File: config.mk
export PLATFORM = asap7
export DESIGN_NAME = child_dispatch_sequencer
export DESIGN_NICKNAME = d
export VERILOG_FILES = /design/src/rtl/dispatch_pkg.sv /design/src/rtl/child_dispatch_sequencer_rr_pick.sv /design/src/rtl/child_dispatch_sequencer.sv
export SDC_FILE = /design/constraint.sdc
export NUM_CORES = 1
export LEC_CHECK = 0
export BUFFER_PORTS_ARGS = -buffer_cell BUFx4_ASAP7_75t_R
export CORE_ASPECT_RATIO = 0.9
export CORE_MARGIN = 1
export CORE_UTILIZATION = 60
export CORNER = BC
export CTS_BUF_LIST = BUFx2_ASAP7_75t_R
export DETAILED_ROUTE_END_ITERATION = 8
export HOLD_SLACK_MARGIN = 10.0
export PLACE_DENSITY_LB_ADDON = 0.05
export SLEW_MARGIN = 40
export SYNTH_ARGS = -nofsm -noshare
export SYNTH_HDL_FRONTEND = slang
export SYNTH_HIERARCHICAL = 1
export SYNTH_MINIMUM_KEEP_SIZE = 0
export SYNTH_SLANG_ARGS = --single-unit
File: constraint.sdc
# times in ps, capacitances in fF
create_clock -name clk -period 589 [get_ports clk]
set_input_delay 58.9 -clock clk [delete_from_list [all_inputs] [get_ports clk]]
set_output_delay 58.9 -clock clk [all_outputs]
set_load 5 [all_outputs]
File: src/rtl/dispatch_pkg.sv
// Shared types and defaults for the child dispatch sequencer and its round-robin picker.
package dispatch_pkg;

  typedef enum logic [1:0] {
    EMPTY  = 2'd0,
    LOADED = 2'd1,
    OFFER  = 2'd2
  } dispatch_state_e;

  typedef logic [2:0] credit_t;

  localparam int      NUM_CHILDREN_DEF = 5;
  localparam int      CREDITS_DEF      = 2;
  localparam credit_t CREDIT_MAX       = 3'd7;

endpackage

File: src/rtl/child_dispatch_sequencer_rr_pick.sv
// Combinational round-robin picker: first eligible child at or after ptr, cyclically.
module rr_pick #(
  parameter int N     = 5,
  parameter int IDX_W = 3
) (
  input  logic [N-1:0]     eligible,
  input  logic [IDX_W-1:0] ptr,
  output logic [IDX_W-1:0] grant,
  output logic             any
);

  logic [IDX_W:0]   sum;
  logic [IDX_W-1:0] sel;

  always_comb begin
    // NOTE: every variable gets a default first so no path leaves one unassigned (no latch).
    grant = '0;
    any   = 1'b0;
    sum   = '0;
    sel   = '0;
    for (int k = 0; k < N; k++) begin
      sum = {1'b0, ptr} + (IDX_W + 1)'(k);
      if (sum >= (IDX_W + 1)'(N)) sum = sum - (IDX_W + 1)'(N);
      sel = sum[IDX_W-1:0];
      if (!any && eligible[sel]) begin
        any   = 1'b1;
        grant = sel;
      end
    end
  end

endmodule

File: src/rtl/child_dispatch_sequencer.sv
// Round-robin dispatcher feeding NUM_CHILDREN children with per-child credit tracking.
// Optional statistics counters are built when DISPATCH_STATS_EN is defined.
module child_dispatch_sequencer
  import dispatch_pkg::*;
#(
  parameter int NUM_CHILDREN = NUM_CHILDREN_DEF,
  parameter int DATA_W       = 32,
  parameter int CREDITS      = CREDITS_DEF
) (
  input  logic                    clk,
  input  logic                    rst_n,
  input  logic                    in_valid,
  output logic                    in_ready,
  input  logic [DATA_W-1:0]       in_data,
  output logic [NUM_CHILDREN-1:0] out_valid,
  input  logic [NUM_CHILDREN-1:0] out_ready,
  output logic [DATA_W-1:0]       out_data,
  input  logic [NUM_CHILDREN-1:0] done,
  output logic                    idle,
`ifdef DISPATCH_STATS_EN
  output logic [15:0]             stat_issued,
  output logic [15:0]             stat_stall,
`endif
  output logic                    err
);

  localparam int      IDX_W      = (NUM_CHILDREN > 1) ? $clog2(NUM_CHILDREN) : 1;
  localparam credit_t CREDIT_LIM = credit_t'(CREDITS);

  localparam logic [1:0] ST_EMPTY  = EMPTY;
  localparam logic [1:0] ST_LOADED = LOADED;
  localparam logic [1:0] ST_OFFER  = OFFER;

  logic [1:0]              state, state_nxt;
  logic [DATA_W-1:0]       hold;
  logic [IDX_W-1:0]        grant, rr_ptr, pick;
  logic                    any_elig;
  logic                    hs, take, err_set, credits_zero_nxt;
  logic [NUM_CHILDREN-1:0] eligible, issue_oh;
  credit_t                 credit     [NUM_CHILDREN];
  credit_t                 credit_nxt [NUM_CHILDREN];

  always_comb begin
    for (int i = 0; i < NUM_CHILDREN; i++) eligible[i] = (credit[i] < CREDIT_LIM);
  end

  rr_pick #(
    .N     (NUM_CHILDREN),
    .IDX_W (IDX_W)
  ) u_rr_pick (
    .eligible (eligible),
    .ptr      (rr_ptr),
    .grant    (pick),
    .any      (any_elig)
  );

  always_comb begin
    out_valid = '0;
    if (state == ST_OFFER) out_valid[grant] = 1'b1;
  end

  assign hs       = (state == ST_OFFER) && out_ready[grant];
  assign issue_oh = hs ? out_valid : '0;
  assign take     = in_valid && in_ready;
  assign out_data = hold;

  // In OFFER the slot frees on the same edge as the handshake, so ready is the child's ready.
  always_comb begin
    case (state)
      ST_EMPTY: in_ready = 1'b1;
      ST_OFFER: in_ready = out_ready[grant];
      default:  in_ready = 1'b0;
    endcase
  end

  always_comb begin
    state_nxt = state;
    case (state)
      ST_EMPTY:  if (take) state_nxt = ST_LOADED;
      ST_LOADED: if (any_elig) state_nxt = ST_OFFER;
      ST_OFFER:  if (hs) state_nxt = take ? ST_LOADED : ST_EMPTY;
      default:   state_nxt = ST_EMPTY;
    endcase
  end

  // An issue and a completion to the same child in one cycle cancel out.
  always_comb begin
    err_set          = 1'b0;
    credits_zero_nxt = 1'b1;
    for (int i = 0; i < NUM_CHILDREN; i++) begin
      credit_nxt[i] = credit[i];
      if (issue_oh[i] && !done[i] && credit[i] != CREDIT_MAX)
        credit_nxt[i] = credit[i] + credit_t'(1);
      else if (done[i] && !issue_oh[i] && credit[i] != '0)
        credit_nxt[i] = credit[i] - credit_t'(1);
      if (done[i] && credit[i] == '0) err_set = 1'b1;
      if (credit_nxt[i] != '0) credits_zero_nxt = 1'b0;
    end
  end

  always_ff @(posedge clk or negedge rst_n) begin
    if (!rst_n) begin
      state  <= ST_EMPTY;
      hold   <= '0;
      grant  <= '0;
      rr_ptr <= '0;
      err    <= 1'b0;
      idle   <= 1'b1;
      // NOTE: the credit array is a handful of flops, not a RAM, so it is reset like any other state.
      for (int i = 0; i < NUM_CHILDREN; i++) credit[i] <= '0;
    end else begin
      // NOTE: sequential state uses non-blocking assignments so every flop samples pre-edge values.
      state <= state_nxt;
      if (take) hold <= in_data;
      if (state == ST_LOADED && any_elig) grant <= pick;
      if (hs) rr_ptr <= (grant == IDX_W'(NUM_CHILDREN - 1)) ? '0 : grant + 1'b1;
      err  <= err | err_set;
      idle <= (state_nxt == ST_EMPTY) && credits_zero_nxt;
      for (int i = 0; i < NUM_CHILDREN; i++) credit[i] <= credit_nxt[i];
    end
  end

`ifdef DISPATCH_STATS_EN
  always_ff @(posedge clk or negedge rst_n) begin
    if (!rst_n) begin
      stat_issued <= '0;
      stat_stall  <= '0;
    end else begin
      stat_issued <= stat_issued + {15'd0, hs};
      if (state == ST_LOADED && !any_elig && stat_stall != 16'hFFFF)
        stat_stall <= stat_stall + 16'd1;
    end
  end
`endif

endmodule

==> impl_metrics.json, run 1 <==
{
  "status": "finished, final reports clean",
  "drtAntennaViolNets": 0,
  "slowest_delay_ps": 58,
  "synth_area_leaders": "DFFASRHQNx1, AO21x1, AND2x2",
  "dpl.hpwl_um": 979,
  "syn_area_per_cell_um2": 0.125,
  "synth_ff_type": "DFFASRHQNx1",
  "grt_usage": 0.106,
  "critPathMaxFanout": 21,
  "layout_min_cycle_time_ps": 442,
  "hold_violations": 0,
  "r2r_start": "rr_ptr[0]",
  "ys_ff_latch": 57,
  "ctsResizeCount": 0,
  "place_congestion": 0.570,
  "drive_gt1_frac": 0.361,
  "post_dp_cell_area_um2": 72.7,
  "initial_core_util": 0.620,
  "tightest_slew_ps": 153,
  "syn_area_um2": 62.9,
  "cpMostUsedCell": "INVx1",
  "rsz0062_at_grt": "no",
  "seq_area_frac_synth": 0.343,
  "tritoncts": "done",
  "slew_headroom": 0.521,
  "ys_types": 48,
  "p_per_area_nw_per_um2": 14000,
  "syn_to_final_growth_pct": 17.6,
  "synth_cells": 503,
  "path_class": "flop to flop",
  "clkTransAtPathRegs_ps": 26,
  "worstPathCellList": "INVx1 -> INVx1 -> AND2x2 -> AO32x1 -> OA33x2 -> NOR3x1 -> INVx1 -> OR2x2 -> INVx1 -> OR3x1 -> OA21x2 -> AND4x1 -> AND4x1 -> AND5x2",
  "synth_top_cell_by_area": "DFFASRHQNx1",
  "tns_ps": 0,
  "crit_slowest_cell": "INVx1",
  "nFillCells": 543,
  "drv_slew": 0,
  "fin_area_um2": 74.0,
  "fp.dieW_um": 12.8,
  "hold_class": "input pin to async pin",
  "overflow": 0,
  "cts_inserted_buffers": 9,
  "cts-root-buf": "BUFx2",
  "mostFrequentLayoutCells": "BUFx4, INVx1, AO21x1, DFFASRHQNx1, TIEHIx1",
  "layout.area.seq_um2": 21.6,
  "wl_um": 1310,
  "ir_drop_uv": 5430,
  "mostFrequentLayoutCell": "BUFx4",
  "fp.coreArea_um2": 102,
  "async_flop_share": 1.00,
  "grt_start_max_net_pins": 58,
  "holdBufCountCts": 0,
  "leakage_nw": 40.6,
  "antenna_cells": 0,
  "clock-skew-final_ps": 4.02,
  "route.vias.total": 5059,
  "insertion_delay_ps": 46,
  "dp_slack_ps": 159,
  "path_delay_family": "simple AND/OR/NAND/NOR gates",
  "cts_setup_buffers": 0,
  "stdcell_count": 694,
  "setup_viol": 0,
  "fin_util": 0.729,
  "cts_buffer_depth": 2,
  "vias_per_cell": 7.29,
  "cap_viol_max_count": 0,
  "yosysWarningCount": 33,
  "grt_pass1_vias": 4548,
  "hold_ws_ps": 20.2,
  "endpoint_kind": "flop",
  "die_h_um": 11.7,
  "post_drt_wl_per_cell_um": 1.88,
  "critPathBufInv": 4,
  "power_mw": 1.04,
  "fin_crit_sh": 0.750,
  "ios": 85,
  "final_nets": 664,
  "fmax_ghz": 2.26,
  "arrival_ps": 474,
  "grt_pass1_wl_um": 2100,
  "regToRegSetupSlack_ps": 147,
  "multi_input_area_um2": 34.1,
  "cts.htree.levels": 3,
  "r2r-end": "idle",
  "synth_top_area_frac": 0.343,
  "drc": 0,
  "rows": 35,
  "dr.pass1.iters": 6,
  "crit_path_start_kind": "flop",
  "required_ps": 621,
  "dieArea_um2": 150,
  "fin_ws_ps": 147,
  "cts_sinks": 57,
  "portBuffers": 84,
  "worstRegToRegCells": 14,
  "drt_iter0_drc": 173,
  "dpl.cell_count": 678
}
## layer usage
layer  GRT usage  routed length, um  part of all wire
M6             0                  0                 0
M7             0                  0                 0
M4        0.0388                184              0.14
M5        0.0310                 60             0.046
M3         0.205                624              0.48
M2         0.245                435              0.33
## cells by family (layout without fill, tap and decap cells)
group / Yosys count / in the layout / synth area share
AND/OR/NAND/NOR: 180 / 180 / 0.274
AO/OA/AOI/OAI: 144 / 144 / 0.261
buffers and inverters: 118 / 183 / 0.113
flip-flops: 57 / 57 / 0.343
XOR/XNOR: 3 / 3 / 0.00765
other: 1 / 57 / 0.000695
## power breakdown
group	switching (mW)	internal, mW
clock	0.0666	0.0295
sequential	0.0467	0.209
combinational	0.366	0.319
## Yosys cell counts, types with 4 or more instances
cell	instances
DFFASRHQNx1	57
OA31x2	5
OA22x2	4
INVx1	77
AO32x1	8
AND2x4	4
NAND2x1	20
OAI21x1	10
AOI21x1	5
AO22x1	4
AND2x2	54
OA211x2	9
OR4x1	4
BUFx2	24
OR3x1	21
OR2x2	8
OA21x2	22
BUFx4f	4
AND3x1	21
AND4x1	23
AO21x1	57
NOR2x1	12
AO221x1	6
## final cells by class
cell class                      instances  area share
Multi-Input combinational cell        327       0.461
Clock inverter                          7     0.00887
Sequential cell                        57       0.292
Timing Repair Buffer                   84       0.116
Inverter                               83      0.0516
Tap cell                               70      0.0276
Clock buffer                            9     0.00887
Tie cell                               57      0.0337
## state kept, by name, summed over array words and instances, names as in the netlist
register and cells:
credit 15, err 1, grant 3, idle 1
out_data 32, rr_ptr 3, state 2
## worst max-delay path by stage
stage                     startpoint  endpoint  slack [ps]  cells past startpoint
after floorplan            credit[8]      idle         243                     14
after global placement     rr_ptr[0]      idle         168                     14
after detailed placement   rr_ptr[0]      idle         159                     14
after CTS                  rr_ptr[0]      idle         153                     14
after global routing       rr_ptr[0]      idle         137                     14
final                      rr_ptr[0]      idle         147                     14
Power figures use the tool's default switching activity.
==> inputs of run 2 (changes only) <==
--- a/config.mk
+++ b/config.mk
@@ -5,10 +5,11 @@
 export SDC_FILE = /design/constraint.sdc
 export NUM_CORES = 1
 export LEC_CHECK = 0
+export ABC_AREA = 1
 export BUFFER_PORTS_ARGS = -buffer_cell BUFx4_ASAP7_75t_R
 export CORE_ASPECT_RATIO = 0.9
 export CORE_MARGIN = 1
-export CORE_UTILIZATION = 60
+export CORE_UTILIZATION = 53
 export CORNER = BC
 export CTS_BUF_LIST = BUFx2_ASAP7_75t_R
 export DETAILED_ROUTE_END_ITERATION = 8
==> constraint.sdc (replaced) <==
# times in ps, capacitances in fF
create_clock -name clk -period 364 [get_ports clk]
set_input_delay 36.4 -clock clk [delete_from_list [all_inputs] [get_ports clk]]
set_output_delay 36.4 -clock clk [all_outputs]
set_load 5 [all_outputs]
==> impl_metrics.json, run 2 <==
{
  "combPwrFrac": 0.715,
  "drtAntennaViolNets": 0,
  "synth_cells": 536,
  "r2r_start": "rr_ptr[0]",
  "syn_area_um2": 64.9,
  "seq_area_frac_synth": 0.333,
  "wl_m3_um": 632,
  "tightest_slew_ps": 143,
  "worstRegToRegCells": 15,
  "power_frac_seq": 0.219,
  "post_drt_wl_per_cell_um": 1.68,
  "grt_pass1_wl_um": 2100,
  "rsz0062_at_grt": "no",
  "leakage_nw": 39.8,
  "arrival_ps": 308,
  "async_flop_share": 1.00,
  "hold_class": "input pin to async pin",
  "grt_start_max_net_pins": 58,
  "wl_m2_um": 471,
  "endpoint_kind": "primary output",
  "status": "finished, final reports clean",
  "place_congestion": 0.539,
  "dieArea_um2": 171,
  "cts_setup_buffers": 0,
  "wl_um": 1260,
  "ir_drop_uv": 5920,
  "rows": 38,
  "insertion_delay_ps": 46,
  "vias_per_cell": 6.30,
  "fp.dieW_um": 13.7,
  "layout_min_cycle_time_ps": 344,
  "portBuffers": 84,
  "synth_top_cell_by_area": "DFFASRHQNx1",
  "cp-startpoint": "grant[0]",
  "drc": 0,
  "mostFrequentLayoutCell": "INVx1",
  "crit_path_start_kind": "flop",
  "path_class": "flop to primary output",
  "r2r-end": "idle",
  "yosysWarningCount": 33,
  "hold_violations": 0,
  "yosysMostFrequentCell": "INVx1",
  "slew_headroom": 0.553,
  "clock-skew-final_ps": 4.44,
  "tritoncts": "done",
  "p_per_area_nw_per_um2": 26500,
  "clockPowerShare": 0.066,
  "holdBufCountCts": 1,
  "post_dp_cell_area_um2": 76.5,
  "switching_share": 0.533,
  "die_h_um": 12.5,
  "fin_crit_sh": 0.946,
  "ys_ff_latch": 57,
  "fp.coreArea_um2": 119,
  "dr.pass1.iters": 3,
  "drt_iter0_drc": 100,
  "cts-root-buf": "BUFx2",
  "cts_buffer_depth": 2,
  "syn_area_per_cell_um2": 0.121,
  "synthTopCellsByCount": "INVx1, DFFASRHQNx1, NAND2x1, NOR2x1, AO21x1",
  "critPathMaxFanout": 34,
  "grt_usage": 0.0965,
  "largest_register_ffs": 32,
  "initial_core_util": 0.545,
  "ios": 85,
  "final_nets": 716,
  "cts_inserted_buffers": 9,
  "p_sw_mw": 1.10,
  "ys_types": 35,
  "m4_length_um": 105,
  "drv_slew": 0,
  "fmax_ghz": 2.90,
  "clkTransAtPathRegs_ps": 24,
  "syn_to_final_growth_pct": 19.7,
  "cp-endpoint": "in_ready",
  "mostFrequentLayoutCells": "INVx1, BUFx4, DFFASRHQNx1, TIEHIx1",
  "synth_area_leaders": "DFFASRHQNx1, INVx1, NAND2x1",
  "fin_area_um2": 77.8,
  "regToRegSetupSlack_ps": 24,
  "drive_gt1_frac": 0.231,
  "synth_top_area_frac": 0.333,
  "overflow": 0,
  "internal-power_uw": 962,
  "tns_ps": 0,
  "grt_pass1_vias": 4568,
  "setup_viol": 0,
  "cts.htree.levels": 3,
  "required_ps": 328,
  "cts_sinks": 57,
  "fin_util": 0.653,
  "cap_viol_max_count": 0,
  "synth_ff_type": "DFFASRHQNx1",
  "dpl.hpwl_um": 1010,
  "hold_ws_ps": 7.55,
  "antenna_cells": 0,
  "ctsResizeCount": 0,
  "route.vias.total": 4739
}
run 2: power by group through the flow:
| stage | Combinational (mW) | Clock (mW) | Sequential [mW] |
|---|---|---|---|
| 4_1_cts | 1.48 | 0.139 | 0.452 |
| 5_1_grt | 1.54 | 0.146 | 0.458 |
| 3_5_place_dp | 1.47 | 0 | 0.459 |
| 6_report | 1.47 | 0.136 | 0.451 |
| 2_1_floorplan | 1.29 | 0 | 0.425 |
| 3_3_place_gp | 1.46 | 0 | 0.458 |
run 2: worst min path at each step:
stage	startpoint	end	cells after the start
2_1_floorplan	rst_n	idle	0
3_3_place_gp	out_data[21]	out_data[21]	2
3_5_place_dp	out_data[10]	out_data[10]	2
4_1_cts	done[3]	credit[3]	3
5_1_grt	done[3]	credit[3]	3
6_report	rst_n	credit[6]	2
run 2: final cells by class:
| cell class | instances | area, um^2 |
|---|---|---|
| inverter | 116 | 5.28 |
| clock inverter | 4 | 0.262 |
| timing repair buffer | 88 | 8.91 |
| sequential | 57 | 21.6 |
| fill | 724 | 41.4 |
| tap | 76 | 2.22 |
| multi-input combinational | 342 | 36.1 |
| tie | 57 | 2.49 |
| clock buffer | 12 | 0.875 |
run 2: cells by family after synthesis:
| logic type | share of synthesized area |
|---|---|
| AO/OA/AOI/OAI | 0.194 |
| XOR/XNOR | 0.0148 |
| buffers and inverters | 0.110 |
| flip-flops | 0.333 |
| other | 0.000674 |
| AND/OR/NAND/NOR | 0.348 |
run 2: critical path: stages, from the launching register on:
cell	delay (ps)
DFFASRHQNx1	81
NAND2x1	31
INVx1	11
OAI21x1	11
AOI21x1	19
NOR2x1	17
AOI21x1	10
BUFx3	34
BUFx4	36
run 2: metrics by stage:
stage	setup WS, ps	std cells	power [mW]
6_report	19.8	752	2.06
5_1_grt	9.33	752	2.14
4_1_cts	22.4	752	2.07
3_5_place_dp	30.1	735	1.93
3_3_place_gp	34.3	735	1.92
2_1_floorplan	38.2	592	1.71
run 2: layer usage:
layer  vias to the layer above  GRT usage  share of wire
M4                          66     0.0308          0.083
M5                           0     0.0300          0.043
M3                         226      0.198           0.50
M7                           -          0              0
M2                        2551      0.213           0.37
M1                        1896          -              -
M6                           0          0              0
==> inputs of run 3 (changes only) <==
--- a/config.mk
+++ b/config.mk
@@ -14,6 +14,7 @@
 export CTS_BUF_LIST = BUFx2_ASAP7_75t_R
 export DETAILED_ROUTE_END_ITERATION = 8
 export HOLD_SLACK_MARGIN = 10.0
+export MAX_ROUTING_LAYER = M5
 export PLACE_DENSITY_LB_ADDON = 0.05
 export SLEW_MARGIN = 40
 export SYNTH_ARGS = -nofsm -noshare
@@ -21,3 +22,4 @@
 export SYNTH_HIERARCHICAL = 1
 export SYNTH_MINIMUM_KEEP_SIZE = 0
 export SYNTH_SLANG_ARGS = --single-unit
+export TNS_END_PERCENT = 10
==> impl_metrics.json, run 3 (same netlist as run 2, synthesis figures left out) <==
{
  "dr.pass1.iters": 3,
  "status": "finished, final reports clean",
  "place_congestion": 0.584,
  "setup_viol": 0,
  "ios": 85,
  "fin_crit_sh": 0.949,
  "nFillCells": 675,
  "wl_m2_um": 478,
  "cap_viol_max_count": 0,
  "die_h_um": 12.5,
  "hold_violations": 0,
  "slew_headroom": 0.493,
  "rows": 38,
  "wl_um": 1280,
  "required_ps": 328,
  "p_per_area_nw_per_um2": 26500,
  "drc": 0,
  "cts.htree.levels": 3,
  "worstRegToRegCells": 18,
  "cts_buffer_depth": 2,
  "crit_path_start_kind": "flop",
  "rsz0062_at_grt": "no",
  "fin_area_um2": 77.6,
  "r2r-end": "idle",
  "vias_per_cell": 6.35,
  "route.vias.total": 4760,
  "critPathMaxFanout": 34,
  "path_class": "flop to primary output",
  "r2r_start": "rr_ptr[1]",
  "layout.area.seq_um2": 21.6,
  "tightest_slew_ps": 162,
  "syn_to_final_growth_pct": 19.5,
  "path_delay_family": "flip-flops",
  "arrival_ps": 309,
  "fp.coreArea_um2": 119,
  "post_dp_cell_area_um2": 76.5,
  "cts_sinks": 57,
  "drtAntennaViolNets": 0,
  "ir_drop_uv": 5990,
  "worstPathCellList": "NAND2x1 -> INVx1 -> OAI21x1 -> AOI21x1 -> NOR2x1 -> AOI21x1 -> BUFx3 -> BUFx4",
  "grt_pass1_wl_um": 2110,
  "layout_min_cycle_time_ps": 345,
  "tns_ps": 0,
  "overflow": 0,
  "cts_setup_buffers": 0,
  "final_nets": 716,
  "critPathBufInv": 3,
  "post_drt_wl_per_cell_um": 1.71,
  "leakage_nw": 39.7,
  "hold_class": "input pin to async pin",
  "wl_m3_um": 642,
  "m4_length_um": 102,
  "insertion_delay_ps": 46,
  "mostFrequentLayoutCells": "INVx1, BUFx4, DFFASRHQNx1, TIEHIx1",
  "crit_slowest_cell": "DFFASRHQNx1",
  "grt_start_max_net_pins": 58,
  "slowest_delay_ps": 82,
  "clkTransAtPathRegs_ps": 23,
  "drt_iter0_drc": 79,
  "portBuffers": 84,
  "regToRegSetupSlack_ps": 21,
  "fp.dieW_um": 13.7,
  "dpl.cell_count": 735,
  "mostFrequentLayoutCell": "INVx1",
  "cts-root-buf": "BUFx2",
  "tritoncts": "done",
  "initial_core_util": 0.545,
  "dieArea_um2": 171,
  "power_mw": 2.05,
  "grt_usage": 0.126,
  "hold_ws_ps": 7.75,
  "fmax_ghz": 2.90,
  "grt_pass1_vias": 4608,
  "clock-skew-final_ps": 3.76,
  "dpl.hpwl_um": 1020,
  "cpMostUsedCell": "AOI21x1",
  "drive_gt1_frac": 0.228,
  "antenna_cells": 0,
  "largest_register_ffs": 32,
  "cts_inserted_buffers": 9,
  "drv_slew": 0,
  "multi_input_area_um2": 36.1,
  "endpoint_kind": "primary output",
  "stdcell_count": 750
}
-- run 3: timing repair --
action,4_1_cts,5_1_grt
hold endpoints to repair,13,0
resized for setup,0,0
hold buffers,1,0
-- run 3: how the worst max path moves through the flow --
stage / cells past startpoint / from / end / slack (ps)
floorplan: 20 / rr_ptr[1] / idle / 38
global placement: 15 / rr_ptr[0] / idle / 34
detailed placement: 18 / rr_ptr[1] / idle / 29
CTS: 8 / grant[0] / in_ready / 22
global route: 8 / grant[0] / in_ready / 7
finish: 8 / grant[0] / in_ready / 19
-- run 3: through the flow --
step                       util  setup WS, ps
after global placement    0.643          34.3
final                     0.652          18.7
after global routing      0.652          6.51
after floorplan               -          38.2
after detailed placement  0.643          29.4
after CTS                 0.652          21.7
-- run 3: layout make-up --
| type | count | area share |
|---|---|---|
| clock buffers | 10 | 0.00939 |
| clock inverters | 4 | 0.00338 |
| inverters | 116 | 0.0680 |
| multi-input cells | 342 | 0.465 |
| flip-flops and latches | 57 | 0.278 |
| well taps | 76 | 0.0286 |
| tie cells | 57 | 0.0321 |
| repair buffers | 88 | 0.115 |
-- run 3: routing by layer --
layer	global-route usage	vias to the layer above	share of wire
M1	-	1893	-
M2	0.212	2572	0.37
M3	0.201	232	0.50
M4	0.0351	63	0.080
M5	0.0245	0	0.042
M6	-	0	0
M7	-	-	0
-- run 3: worst reg2reg max path, stage delays in order, from the launching register on --
cell and delay, ps:
DFFASRHQNx1 41, INVx1 33, INVx3 20, AO21x1 29
NAND2x1 24, INVx1 11, OAI21x1 11, OAI21x1 10
AOI21x1 20, INVx1 18, OR3x1 26, AND3x1 18
AOI21x1 13, NAND2x1 10, NOR2x1 10, NAND3x1 9
NOR2x1 9, NAND2x1 8, NOR3x1 8
-- run 3: power by group --
group,switching [mW],internal [mW],total [mW]
Sequential,0.0830,0.368,0.451
Combinational,0.929,0.546,1.48
Clock,0.0870,0.0408,0.128
